==> src/rtl/pipelined_cla_adder.sv <==
// pipelined_cla_adder: WIDTH-bit adder split into NGROUPS = WIDTH/BLOCK
// carry-lookahead groups, one register stage per group, with the group carry
// passed stage to stage. Valid/ready handshake with a global stall.
// Optional feature macro: PCLA_OVF_EN adds the signed-overflow output ovf.
module pipelined_cla_adder #(
  parameter int WIDTH = 16,
  parameter int BLOCK = 4
) (
  input  logic             clk,
  input  logic             rst,
  input  logic             in_valid,
  output logic             in_ready,
  input  logic [WIDTH-1:0] a,
  input  logic [WIDTH-1:0] b,
  input  logic             cin,
  output logic             out_valid,
  input  logic             out_ready,
  output logic [WIDTH-1:0] sum,
  output logic             carry
`ifdef PCLA_OVF_EN
  ,
  output logic             ovf
`endif
);

  localparam int NGROUPS = (BLOCK < 1) ? 1 : WIDTH / BLOCK;

  if (BLOCK < 1) begin : g_bad_block
    $error("pipelined_cla_adder: BLOCK must be at least 1");
  end else if (WIDTH % BLOCK != 0) begin : g_bad_width
    $error("pipelined_cla_adder: WIDTH must be a multiple of BLOCK");
  end

  // Carries c[0..BLOCK] of one group. Every c[i+1] is a flat sum of products
  // of g/p terms and c0, so no carry depends on a previously computed carry.
  // c[BLOCK] is the group generate OR group propagate AND c0.
  function automatic logic [BLOCK:0] lookahead(input logic [BLOCK-1:0] ga,
                                               input logic [BLOCK-1:0] gb,
                                               input logic             c0);
    logic [BLOCK-1:0] g;
    logic [BLOCK-1:0] p;
    logic [BLOCK:0]   c;
    logic             gen;
    logic             prop;
    logic             term;
    g    = ga & gb;
    p    = ga ^ gb;
    c    = '0;
    c[0] = c0;
    for (int i = 0; i < BLOCK; i++) begin
      gen  = 1'b0;
      prop = 1'b1;
      for (int j = 0; j <= i; j++) begin
        term = g[j];
        for (int m = j + 1; m <= i; m++) term = term & p[m];
        gen  = gen | term;
        prop = prop & p[j];
      end
      c[i+1] = gen | (prop & c0);
    end
    return c;
  endfunction

  // Global stall: everything moves together unless a result is waiting
  logic adv;
  assign in_ready = !out_valid || out_ready;
  assign adv      = in_ready;

  for (genvar k = 0; k < NGROUPS; k++) begin : g_stage
    localparam int IW = WIDTH - k * BLOCK;  // operand bits not yet added
    localparam int SW = (k + 1) * BLOCK;    // sum bits resolved after stage k

    logic [IW-1:0]    a_in;
    logic [IW-1:0]    b_in;
    logic             c_in;
    logic             v_in;
    logic [BLOCK:0]   cv;
    logic [BLOCK-1:0] grp_s;
    logic [SW-1:0]    s_nxt;
    logic             vld_p;
    logic             c_p;
    logic [SW-1:0]    s_p;

    if (k == 0) begin : g_src
      assign a_in  = a;
      assign b_in  = b;
      assign c_in  = cin;
      assign v_in  = in_valid;
      assign s_nxt = grp_s;
    end else begin : g_src
      assign a_in  = g_stage[k-1].g_dly.a_p;
      assign b_in  = g_stage[k-1].g_dly.b_p;
      assign c_in  = g_stage[k-1].c_p;
      assign v_in  = g_stage[k-1].vld_p;
      assign s_nxt = {grp_s, g_stage[k-1].s_p};
    end

    assign cv    = lookahead(a_in[BLOCK-1:0], b_in[BLOCK-1:0], c_in);
    assign grp_s = a_in[BLOCK-1:0] ^ b_in[BLOCK-1:0] ^ cv[BLOCK-1:0];

    // ---- stage k boundary: valid bit shifts on every advance (bubbles move)
    always_ff @(posedge clk) begin
      if (rst)      vld_p <= 1'b0;
      else if (adv) vld_p <= v_in;
    end

    // Result bits and group carry, captured only for real operations
    always_ff @(posedge clk) begin
      if (rst) begin
        s_p <= '0;
        c_p <= 1'b0;
      end else if (adv && v_in) begin
        s_p <= s_nxt;
        c_p <= cv[BLOCK];
      end
    end

    if (k < NGROUPS - 1) begin : g_dly
      logic [IW-BLOCK-1:0] a_p;
      logic [IW-BLOCK-1:0] b_p;
      // Operand bits for the groups still ahead travel beside the stage
      always_ff @(posedge clk) begin
        if (rst) begin
          a_p <= '0;
          b_p <= '0;
        end else if (adv && v_in) begin
          a_p <= a_in[IW-1:BLOCK];
          b_p <= b_in[IW-1:BLOCK];
        end
      end
    end

`ifdef PCLA_OVF_EN
    if (k == NGROUPS - 1) begin : g_ovf
      logic ovf_p;
      // Signed overflow: carry into the MSB differs from carry out of it
      always_ff @(posedge clk) begin
        if (rst)               ovf_p <= 1'b0;
        else if (adv && v_in)  ovf_p <= cv[BLOCK] ^ cv[BLOCK-1];
      end
    end
`endif
  end

  assign out_valid = g_stage[NGROUPS-1].vld_p;
  assign sum       = g_stage[NGROUPS-1].s_p;
  assign carry     = g_stage[NGROUPS-1].c_p;
`ifdef PCLA_OVF_EN
  assign ovf       = g_stage[NGROUPS-1].g_ovf.ovf_p;
`endif

endmodule

==> config.mk <==
export PLATFORM = asap7
export DESIGN_NAME = pipelined_cla_adder
export DESIGN_NICKNAME = d
export VERILOG_FILES = /design/src/rtl/pipelined_cla_adder.sv
export SDC_FILE = /design/constraint.sdc
export NUM_CORES = 1
export LEC_CHECK = 0
export BUFFER_PORTS_ARGS = -buffer_cell BUFx2_ASAP7_75t_R
export CORE_MARGIN = 1.5
export CORE_UTILIZATION = 34
export CORNER = TC
export CTS_BUF_LIST = BUFx2_ASAP7_75t_R
export DETAILED_ROUTE_END_ITERATION = 7
export GPL_ROUTABILITY_DRIVEN = 1
export GPL_TIMING_DRIVEN = 0
export PLACE_DENSITY = 0.65
export RECOVER_POWER = 50
export SYNTH_ARGS = -nofsm -noshare
export SYNTH_HDL_FRONTEND = slang
export SYNTH_SLANG_ARGS = --single-unit
==> constraint.sdc <==
# times in ps, capacitances in fF
create_clock -name clk -period 920 [get_ports clk]
set_clock_uncertainty 20 [all_clocks]
set_input_delay 230 -clock clk [delete_from_list [all_inputs] [get_ports clk]]
set_output_delay 230 -clock clk [all_outputs]
set_load 2 [all_outputs]
==> results of run 1 <==
worst min path at each step:
stage | endpoint | depth (start not counted)
global route | g_stage[1].g_dly.b_p[7] | 1
CTS | g_stage[2].s_p[6] | 1
floorplan | g_stage[2].s_p[5] | 1
finish | g_stage[1].g_dly.b_p[7] | 1
global placement | g_stage[2].s_p[3] | 1
detailed placement | g_stage[2].s_p[3] | 1
cells by family after synthesis:
| kind of cell | after synthesis | share of synthesized area |
|---|---|---|
| xor gates and xnor gates | 8 | 0.0206 |
| buffers and inverters | 106 | 0.102 |
| AOI/OAI and AO/OA | 131 | 0.270 |
| DFF | 96 | 0.450 |
| and+or+nand+nor | 70 | 0.100 |
| adders and majority gates | 20 | 0.0563 |
stage by stage:
step	hold slack [ps]	setup WS, ps	instance area [µm²]	utilization
2_1_floorplan	35.7	377	62.2	-
3_3_place_gp	38.2	315	69.0	0.386
3_5_place_dp	38.8	315	69.0	0.386
4_1_cts	33.1	315	70.0	0.392
5_1_grt	35.7	287	69.3	0.388
6_report	31.0	294	69.3	0.388
metal layers:
layer  vias to the layer above  share of wire  wire [µm]
M1                        1557              -          -
M2                        2072           0.44        504
M3                         155           0.45        523
M4                          30          0.076         88
M5                           0          0.030         34
M6                           0              0          0
M7                           -              0          0
sequential cells by signal, indices dropped and copies added, names as in the netlist:
name               count
carry                  1
g_stage.c_p            3
g_stage.g_dly.a_p     24
g_stage.vld_p          3
out_valid              1
sum                   16
g_stage.s_p           24
g_stage.g_dly.b_p     24
power by group:
part           switching [mW]  leakage, nW  internal, mW
logic                  0.0206         33.3        0.0223
clock network          0.0392        0.964        0.0125
registers             0.00594         21.5         0.133
cell usage in the layout (no fill, tap or decap):
cell / instances
OAI22x1: 3
NOR2x1: 5
MAJx2: 8
XOR2x2: 4
OA211x2: 57
OR2x2: 4
AOI21x1: 2
INVx2: 2
DFFHQNx1: 96
XNOR2x2: 4
OA21x2: 33
BUFx6f: 1
OR3x1: 31
OAI21x1: 3
NAND2x1: 30
BUFx2: 94
FAx1: 12
INVx4: 1
AOI211x1: 33
INVx3: 1
INVx1: 70
BUFx3: 5
worst register-to-register path, stage by stage (launching register included):
cell,delay (ps)
DFFHQNx1,74
MAJx2,37
MAJx2,27
INVx1,13
FAx1,19
INVx1,18
FAx1,39
INVx1,12
OR3x1,29
OA211x2,35
cell type report:
| cell class | count | area share |
|---|---|---|
| multi-input cells | 229 | 0.400 |
| inverters | 70 | 0.0442 |
| repair buffers | 54 | 0.0568 |
| flip-flops and latches | 96 | 0.404 |
| well taps | 98 | 0.0412 |
| clock inverters | 4 | 0.00399 |
| clock buffers | 10 | 0.0105 |
| plain buffers | 36 | 0.0399 |
==> results.cfg, run 1 <==
[status]
outcome = complete, no violations

[critical_path]
endpoint = in_ready
crit_path_end_kind = output pin
cp_max_fo = 10
critical_path_depth = 5
r2r_start = g_stage[2].g_dly.a_p[0]
cp.required_ps = 670
path_delay_family = buffers and inverters
crit_start = out_ready
ff2ff_path_depth = 9
arrival_ps = 376
critPathSlowestCell = BUFx2
cp_common_cell = BUFx2
critPathBufInv = 4
rr_endpoint = sum[15]
worst_path_largest_cell_delay_ps = 43
path_class = primary input to output pin
start_kind = primary input
crit_chain = BUFx2, NOR2x1, BUFx2, INVx1, BUFx2
rrSetupSlack_ps = 600

[synthesis]
avgSynthCellArea_um2 = 0.144
ys_seq_area_frac = 0.450
synth_ff_type = DFFHQNx1
ys_warn_count = 1
synthArstFlopShare = 0
netlist_area_um2 = 62.2
yosys-top-cells-count = 96 x DFFHQNx1, 69 x INVx1, 57 x OA211x2
synth_area_leader_cell = DFFHQNx1
ys_types = 22
synth-seq-cells = 96
yosysMostFrequentCell = DFFHQNx1
synth.top_cell.area_share = 0.450
synthesis.instances = 431
synth_area_leaders = DFFHQNx1 45%, OA211x2 11%, AOI211x1 9.3%
synth_fp_nets = 480

[final_layout]
antenna_cells = 0
multiInputGateArea_um2 = 27.7
fin_nets = 545
final_cells = 597
seq_area_um2 = 28.0
syn_to_final_growth_pct = 11.5
final.fill_count = 860
drive_above_1_share = 0.429

[placement]
dp_hpwl_um = 913
portBuffers = 54
placedCellCount = 583
gp_routability_congestion = 0.535

[global_route]
grt_pass1_vias = 3746
grt_use_m4 = 0.0210
grt_pass1_wl_um = 1870
grt_busiest_layer = M2
track_usage = 0.0538
use_m2 = 0.127
use_m3 = 0.101
grt_max_degree = 15
grt_overflow_total = 0

[timing]
maxSlewHeadroom = 0.809
rsz0062_at_grt = no
setup_viol = 0
fin_crit_sh = 0.681
finalCriticalPeriod_ps = 626
tightestPinTransition_ps = 61.1
tns_ps = 0
report.final.slew_viol_count = 0
fmax_mhz = 1600
hold_viol = 0

[clock_tree]
cts-root-buf = BUFx2
clock_latency_ps = 69
cts_setup_buffers = 0
cts_inserted_buffers = 9
clock_path_buffers = 2
hold_buffers = 0
cts_resized = 0
clock_sinks = 96
h-tree-depth = 3
tritoncts = built
cts.clk_slew.worst_paths_ps = 46

[power_and_ir_drop]
power_mw = 0.234
p_leak_nw = 55.8
powerDensity_nw_per_um2 = 3380
vdd_drop_max_uv = 944

[die]
die_y_um = 16.5
core-area_um2 = 179
start_util = 0.348
die_x_um = 16.5
die_area_um2 = 273
row_count = 49
ios = 56

[run]
max_cap_viol_count = 0

[route]
vias = 3814
drt_iter0_markers = 92
drcViolationCount = 0
drt-pass1-iter-count = 2
vias_per_cell = 6.39
wl_um = 1150
antenna_left = 0
wire_per_inst_um = 1.93

[worst_hold_path]
worstHoldStart = g_stage[0].g_dly.b_p[11]
hold_class = flop to flop
No activity file was read; power rests on OpenSTA's default activity.
==> run 2: changes to the inputs <==
ABC_AREA = 1   (was not set)
PLACE_DENSITY = 0.67   (was 0.65)
clock period = 540 ps   (was 920 ps; I/O delays follow)
==> results.cfg, run 2 <==
[synthesis]
ys_types = 21
yosysMostFrequentCell = INVx1
synth_ff_type = DFFHQNx1
synth_area_leaders = DFFHQNx1 43%, AOI21x1 18%, OAI21x1 17%
netlist_area_um2 = 65.3
synthArstFlopShare = 0
yosys-top-cells-count = 110 x INVx1, 98 x AOI21x1, 96 x DFFHQNx1
synth_area_leader_cell = DFFHQNx1
synth.top_cell.area_share = 0.429
synthesis.instances = 478
ys_warn_count = 1
ys_seq_area_frac = 0.429
avgSynthCellArea_um2 = 0.137
synth-seq-cells = 96
synth_fp_nets = 527

[final_layout]
antenna_cells = 0
final.fill_count = 910
top_regs = g_stage.g_dly.a_p (24), g_stage.g_dly.b_p (24), g_stage.s_p (24)
layout_commonest_cell = INVx1
final_util = 0.389
mostFrequentLayoutCells = 111 x INVx1, 98 x AOI21x1, 96 x DFFHQNx1, 93 x OAI21x1, 79 x BUFx2
drive_above_1_share = 0.214
fin_nets = 591
syn_to_final_growth_pct = 11.1

[clock_tree]
clock_sinks = 96
cts-root-buf = BUFx2
clock_path_buffers = 2
hold_buffers = 0
h-tree-depth = 3
clock_latency_ps = 70
cts_resized = 0
cts.clk_slew.worst_paths_ps = 43
cts_inserted_buffers = 9
cts_setup_buffers = 0
tritoncts = built

[critical_path]
rrSetupSlack_ps = 249
path_class = flop to output pin
r2r_start = g_stage[1].g_dly.a_p[0]
crit_path_end_kind = output pin
arrival_ps = 223
start_kind = flop
cp.required_ps = 385
ff2ff_path_depth = 8
cp_max_fo = 6
rr_endpoint = g_stage[2].s_p[11]

[die]
start_util = 0.350
die_y_um = 16.9
die_area_um2 = 284
row_count = 50
core-area_um2 = 187
ios = 56
die_x_um = 16.9

[timing]
worst_slack_ps = 162
fmax_mhz = 2650
setup_viol = 0
hold_viol = 0
whs_ps = 31.0
report.final.slew_viol_count = 0
tns_ps = 0
tightestPinTransition_ps = 78.2
fin_crit_sh = 0.699
finalCriticalPeriod_ps = 378
rsz0062_at_grt = no
maxSlewHeadroom = 0.755

[route]
wl_um = 1040
drt_iter0_markers = 51
wire_per_inst_um = 1.61
drcViolationCount = 0
antenna_left = 0
drt-pass1-iter-count = 3
vias_per_cell = 5.86
vias = 3793

[global_route]
grt_overflow_total = 0
grt_max_degree = 16
track_usage = 0.0485
grt_pass1_wl_um = 1800
grt_pass1_vias = 3699

[run]
max_cap_viol_count = 0

[worst_hold_path]
worstHoldStart = sum[3]
worstHoldEndpoint = sum[3]
hold_class = flop to flop
hold_depth = 1

[placement]
place_ws_ps = 162
dp_hpwl_um = 895
gp_routability_congestion = 0.518
portBuffers = 53

[power_and_ir_drop]
vdd_drop_max_uv = 1520
powerDensity_nw_per_um2 = 5580
p_leak_nw = 55.6

[status]
outcome = complete, no violations
-- run 2: power by group --
group	switching [mW]	internal (mW)	total [mW]
combinational	0.0443	0.0284	0.0727
clock	0.0705	0.0245	0.0950
sequential	0.0122	0.225	0.237
-- run 2: cells by family (layout without fill, tap and decap cells) --
| family | count (synthesis) | after routing | share of synthesized area |
|---|---|---|---|
| XOR/XNOR | 4 | 4 | 0.00983 |
| adder cells (fa/ha/maj) | 12 | 12 | 0.0375 |
| AO/OA/AOI/OAI | 210 | 210 | 0.375 |
| buffers and inverters | 142 | 211 | 0.130 |
| AND/OR/NAND/NOR | 14 | 14 | 0.0188 |
| flip-flops | 96 | 96 | 0.429 |
-- run 2: final cells by class --
| cell class | count | area, µm² | area share |
|---|---|---|---|
| multi-input combinational | 240 | 28.8 | 0.397 |
| sequential | 96 | 28.0 | 0.386 |
| inverter | 112 | 4.91 | 0.0678 |
| timing repair buffer | 53 | 3.86 | 0.0533 |
| tap | 100 | 2.92 | 0.0402 |
| buffer | 30 | 2.81 | 0.0388 |
| clock buffer | 11 | 0.802 | 0.0111 |
| clock inverter | 5 | 0.408 | 0.00563 |
-- run 2: worst max-delay path: stages (launching register included) --
cell and delay, ps:
DFFHQNx1 57, BUFx2 33, NOR2x1 28, INVx1 13
BUFx2 22
-- run 2: how the worst max path moves through the flow --
stage / endpoint / slack, ps / from / cells past startpoint
floorplan: in_ready / 192 / out_ready / 3
global placement: g_stage[0].s_p[3] / 166 / a[0] / 10
detailed placement: g_stage[0].s_p[3] / 162 / a[0] / 10
CTS: in_ready / 169 / out_valid / 4
global route: in_ready / 148 / out_valid / 4
finish: in_ready / 162 / out_valid / 4
-- run 2: per-layer routing --
| layer | track usage | vias up | routed length, µm |
|---|---|---|---|
| M1 | - | 1615 | - |
| M2 | 0.115 | 2010 | 457 |
| M3 | 0.0873 | 127 | 476 |
| M4 | 0.0148 | 41 | 65 |
| M5 | 0.0201 | 0 | 40 |
| M6 | 0 | 0 | 0 |
| M7 | 0 | - | 0 |
-- run 2: through the flow --
| step | power (mW) | area, µm² | instances |
|---|---|---|---|
| after floorplan | 0.308 | 65.3 | 478 |
| after global placement | 0.321 | 72.1 | 631 |
| after detailed placement | 0.322 | 72.1 | 631 |
| after CTS | 0.409 | 73.3 | 647 |
| after global routing | 0.419 | 72.5 | 647 |
| final | 0.405 | 72.5 | 647 |
==> run 3: changes to the inputs <==
clock period = 310 ps   (was 540 ps; I/O delays follow)
==> results.cfg, run 3 (same netlist as run 2, synthesis figures left out) <==
[power_and_ir_drop]
p_seq_frac = 0.581
powerDensity_nw_per_um2 = 9540
combPwrFrac = 0.185
intPower_mw = 0.488
swShare = 0.314
p_sw_mw = 0.223
p_leak_nw = 57.5
p_clk_frac = 0.234
vdd_drop_max_uv = 2640
power_mw = 0.711

[timing]
tightestPinTransition_ps = 78.5
worst_slack_ps = 12.6
rsz0062_at_grt = no
fmax_mhz = 3360
fin_crit_sh = 0.959
hold_viol = 0
maxSlewHeadroom = 0.755
report.final.slew_viol_count = 0
finalCriticalPeriod_ps = 297
setup_viol = 0

[die]
start_util = 0.350
die_area_um2 = 284
core-area_um2 = 187
ios = 56
row_count = 50
die_x_um = 16.9
die_y_um = 16.9

[global_route]
track_usage = 0.0489
grt_pass1_wl_um = 1820
grt_overflow_total = 0
grt_max_degree = 16
grt_pass1_vias = 3835

[placement]
place_ws_ps = -10.1
portBuffers = 53
gp_routability_congestion = 0.518
dp_hpwl_um = 895
post_dp_cell_area_um2 = 72.1

[final_layout]
drive_above_1_share = 0.253
mostFrequentLayoutCells = 111 x INVx1, 109 x BUFx2, 98 x AOI21x1, 95 x DFFHQNx1, 93 x OAI21x1
antenna_cells = 0
syn_to_final_growth_pct = 14.2
fin_nets = 617
design_area_um2 = 74.5
top_regs = g_stage.g_dly.a_p (24), g_stage.g_dly.b_p (24), g_stage.s_p (24)
layout_commonest_cell = INVx1

[critical_path]
cp_max_fo = 5
start_kind = flop
rrSetupSlack_ps = 18
ff2ff_path_depth = 8
arrival_ps = 200
cp.required_ps = 213
path_class = flop to output pin
rr_endpoint = g_stage[1].s_p[7]
r2r_start = g_stage[0].g_dly.a_p[0]
crit_path_end_kind = output pin

[route]
drt-pass1-iter-count = 4
vias_per_cell = 5.82
antenna_left = 0
vias = 3920
drcViolationCount = 0
wl_um = 1050
drt_iter0_markers = 53
wire_per_inst_um = 1.56

[clock_tree]
cts.clk_slew.worst_paths_ps = 45
h-tree-depth = 3
tritoncts = built
cts_inserted_buffers = 9
clock_sinks = 96
clock_latency_ps = 71
clock_path_buffers = 2
cts-root-buf = BUFx2

[run]
max_cap_viol_count = 0

[worst_hold_path]
hold_class = primary input to flop
hold_depth = 4
worstHoldEndpoint = g_stage[0].g_dly.b_p[5]
worstHoldStart = b[9]

[status]
outcome = complete, no violations
-- run 3: cell types whose count changed in the layout (fill, tap and decap cells not counted) --
cell	delta
BUFx3	-6
BUFx4f	+1
NOR2x1	-1
DFFHQNx1	-1
BUFx6f	+1
NOR2x2	+1
DFFHQNx2	+1
BUFx2	+30
-- run 3: worst max-delay path, stage by stage (launching register included) --
cell and delay, ps:
DFFHQNx1 61, BUFx6f 24, NOR2x2 15, INVx1 10, BUFx2 22
-- run 3: what timing repair did --
item	4_1_cts	5_1_grt
hold endpoints to repair	25	1
resized for setup	1	2
setup buffers	0	1
hold buffers	24	1
endpoints found under the setup margin	1	3
-- run 3: worst max-delay path by stage --
stage / from / to / slack (ps) / cells after the start
3_5_place_dp: a[0] / g_stage[0].s_p[3] / -10 / 10
3_3_place_gp: a[0] / g_stage[0].s_p[3] / -7 / 10
2_1_floorplan: b[0] / g_stage[0].s_p[3] / 25 / 9
4_1_cts: out_valid / in_ready / 3 / 4
6_report: out_valid / in_ready / 13 / 4
5_1_grt: g_stage[1].c_p / g_stage[2].s_p[11] / 0.8 / 8
-- run 3: layout make-up --
type / count / area (µm²)
Buffer: 30 / 2.84
Fill cell: 908 / 112
Timing Repair Buffer: 79 / 5.76
Clock buffer: 11 / 0.802
Inverter: 112 / 4.91
Multi-Input combinational cell: 240 / 28.9
Tap cell: 100 / 2.92
Clock inverter: 5 / 0.408
Sequential cell: 96 / 28.0
-- run 3: power groups by stage --
stage / registers (mW) / logic [mW] / clock network, mW
floorplan: 0.427 / 0.108 / 0
global placement: 0.430 / 0.129 / 0
detailed placement: 0.430 / 0.131 / 0
CTS: 0.414 / 0.136 / 0.168
global route: 0.415 / 0.140 / 0.179
finish: 0.413 / 0.132 / 0.166
-- run 3: per-layer routing --
metal | track usage | routed length [µm] | up-vias
M7 | 0 | 0 | -
M6 | 0 | 0 | 0
M5 | 0.0198 | 40 | 0
M4 | 0.0160 | 74 | 34
M3 | 0.0895 | 482 | 145
M2 | 0.114 | 454 | 2074
M1 | - | - | 1667
-- run 3: per-stage QoR --
| step | util | instances | setup TNS, ps | hold slack (ps) |
|---|---|---|---|---|
| 6_report | 0.399 | 673 | 0 | 16.5 |
| 5_1_grt | 0.399 | 673 | 0 | 9.47 |
| 4_1_cts | 0.402 | 671 | 0 | 0.0105 |
| 3_5_place_dp | 0.386 | 631 | -10.1 | 33.1 |
| 3_3_place_gp | 0.386 | 631 | -6.84 | 32.6 |
| 2_1_floorplan | - | 478 | 0 | 31.3 |
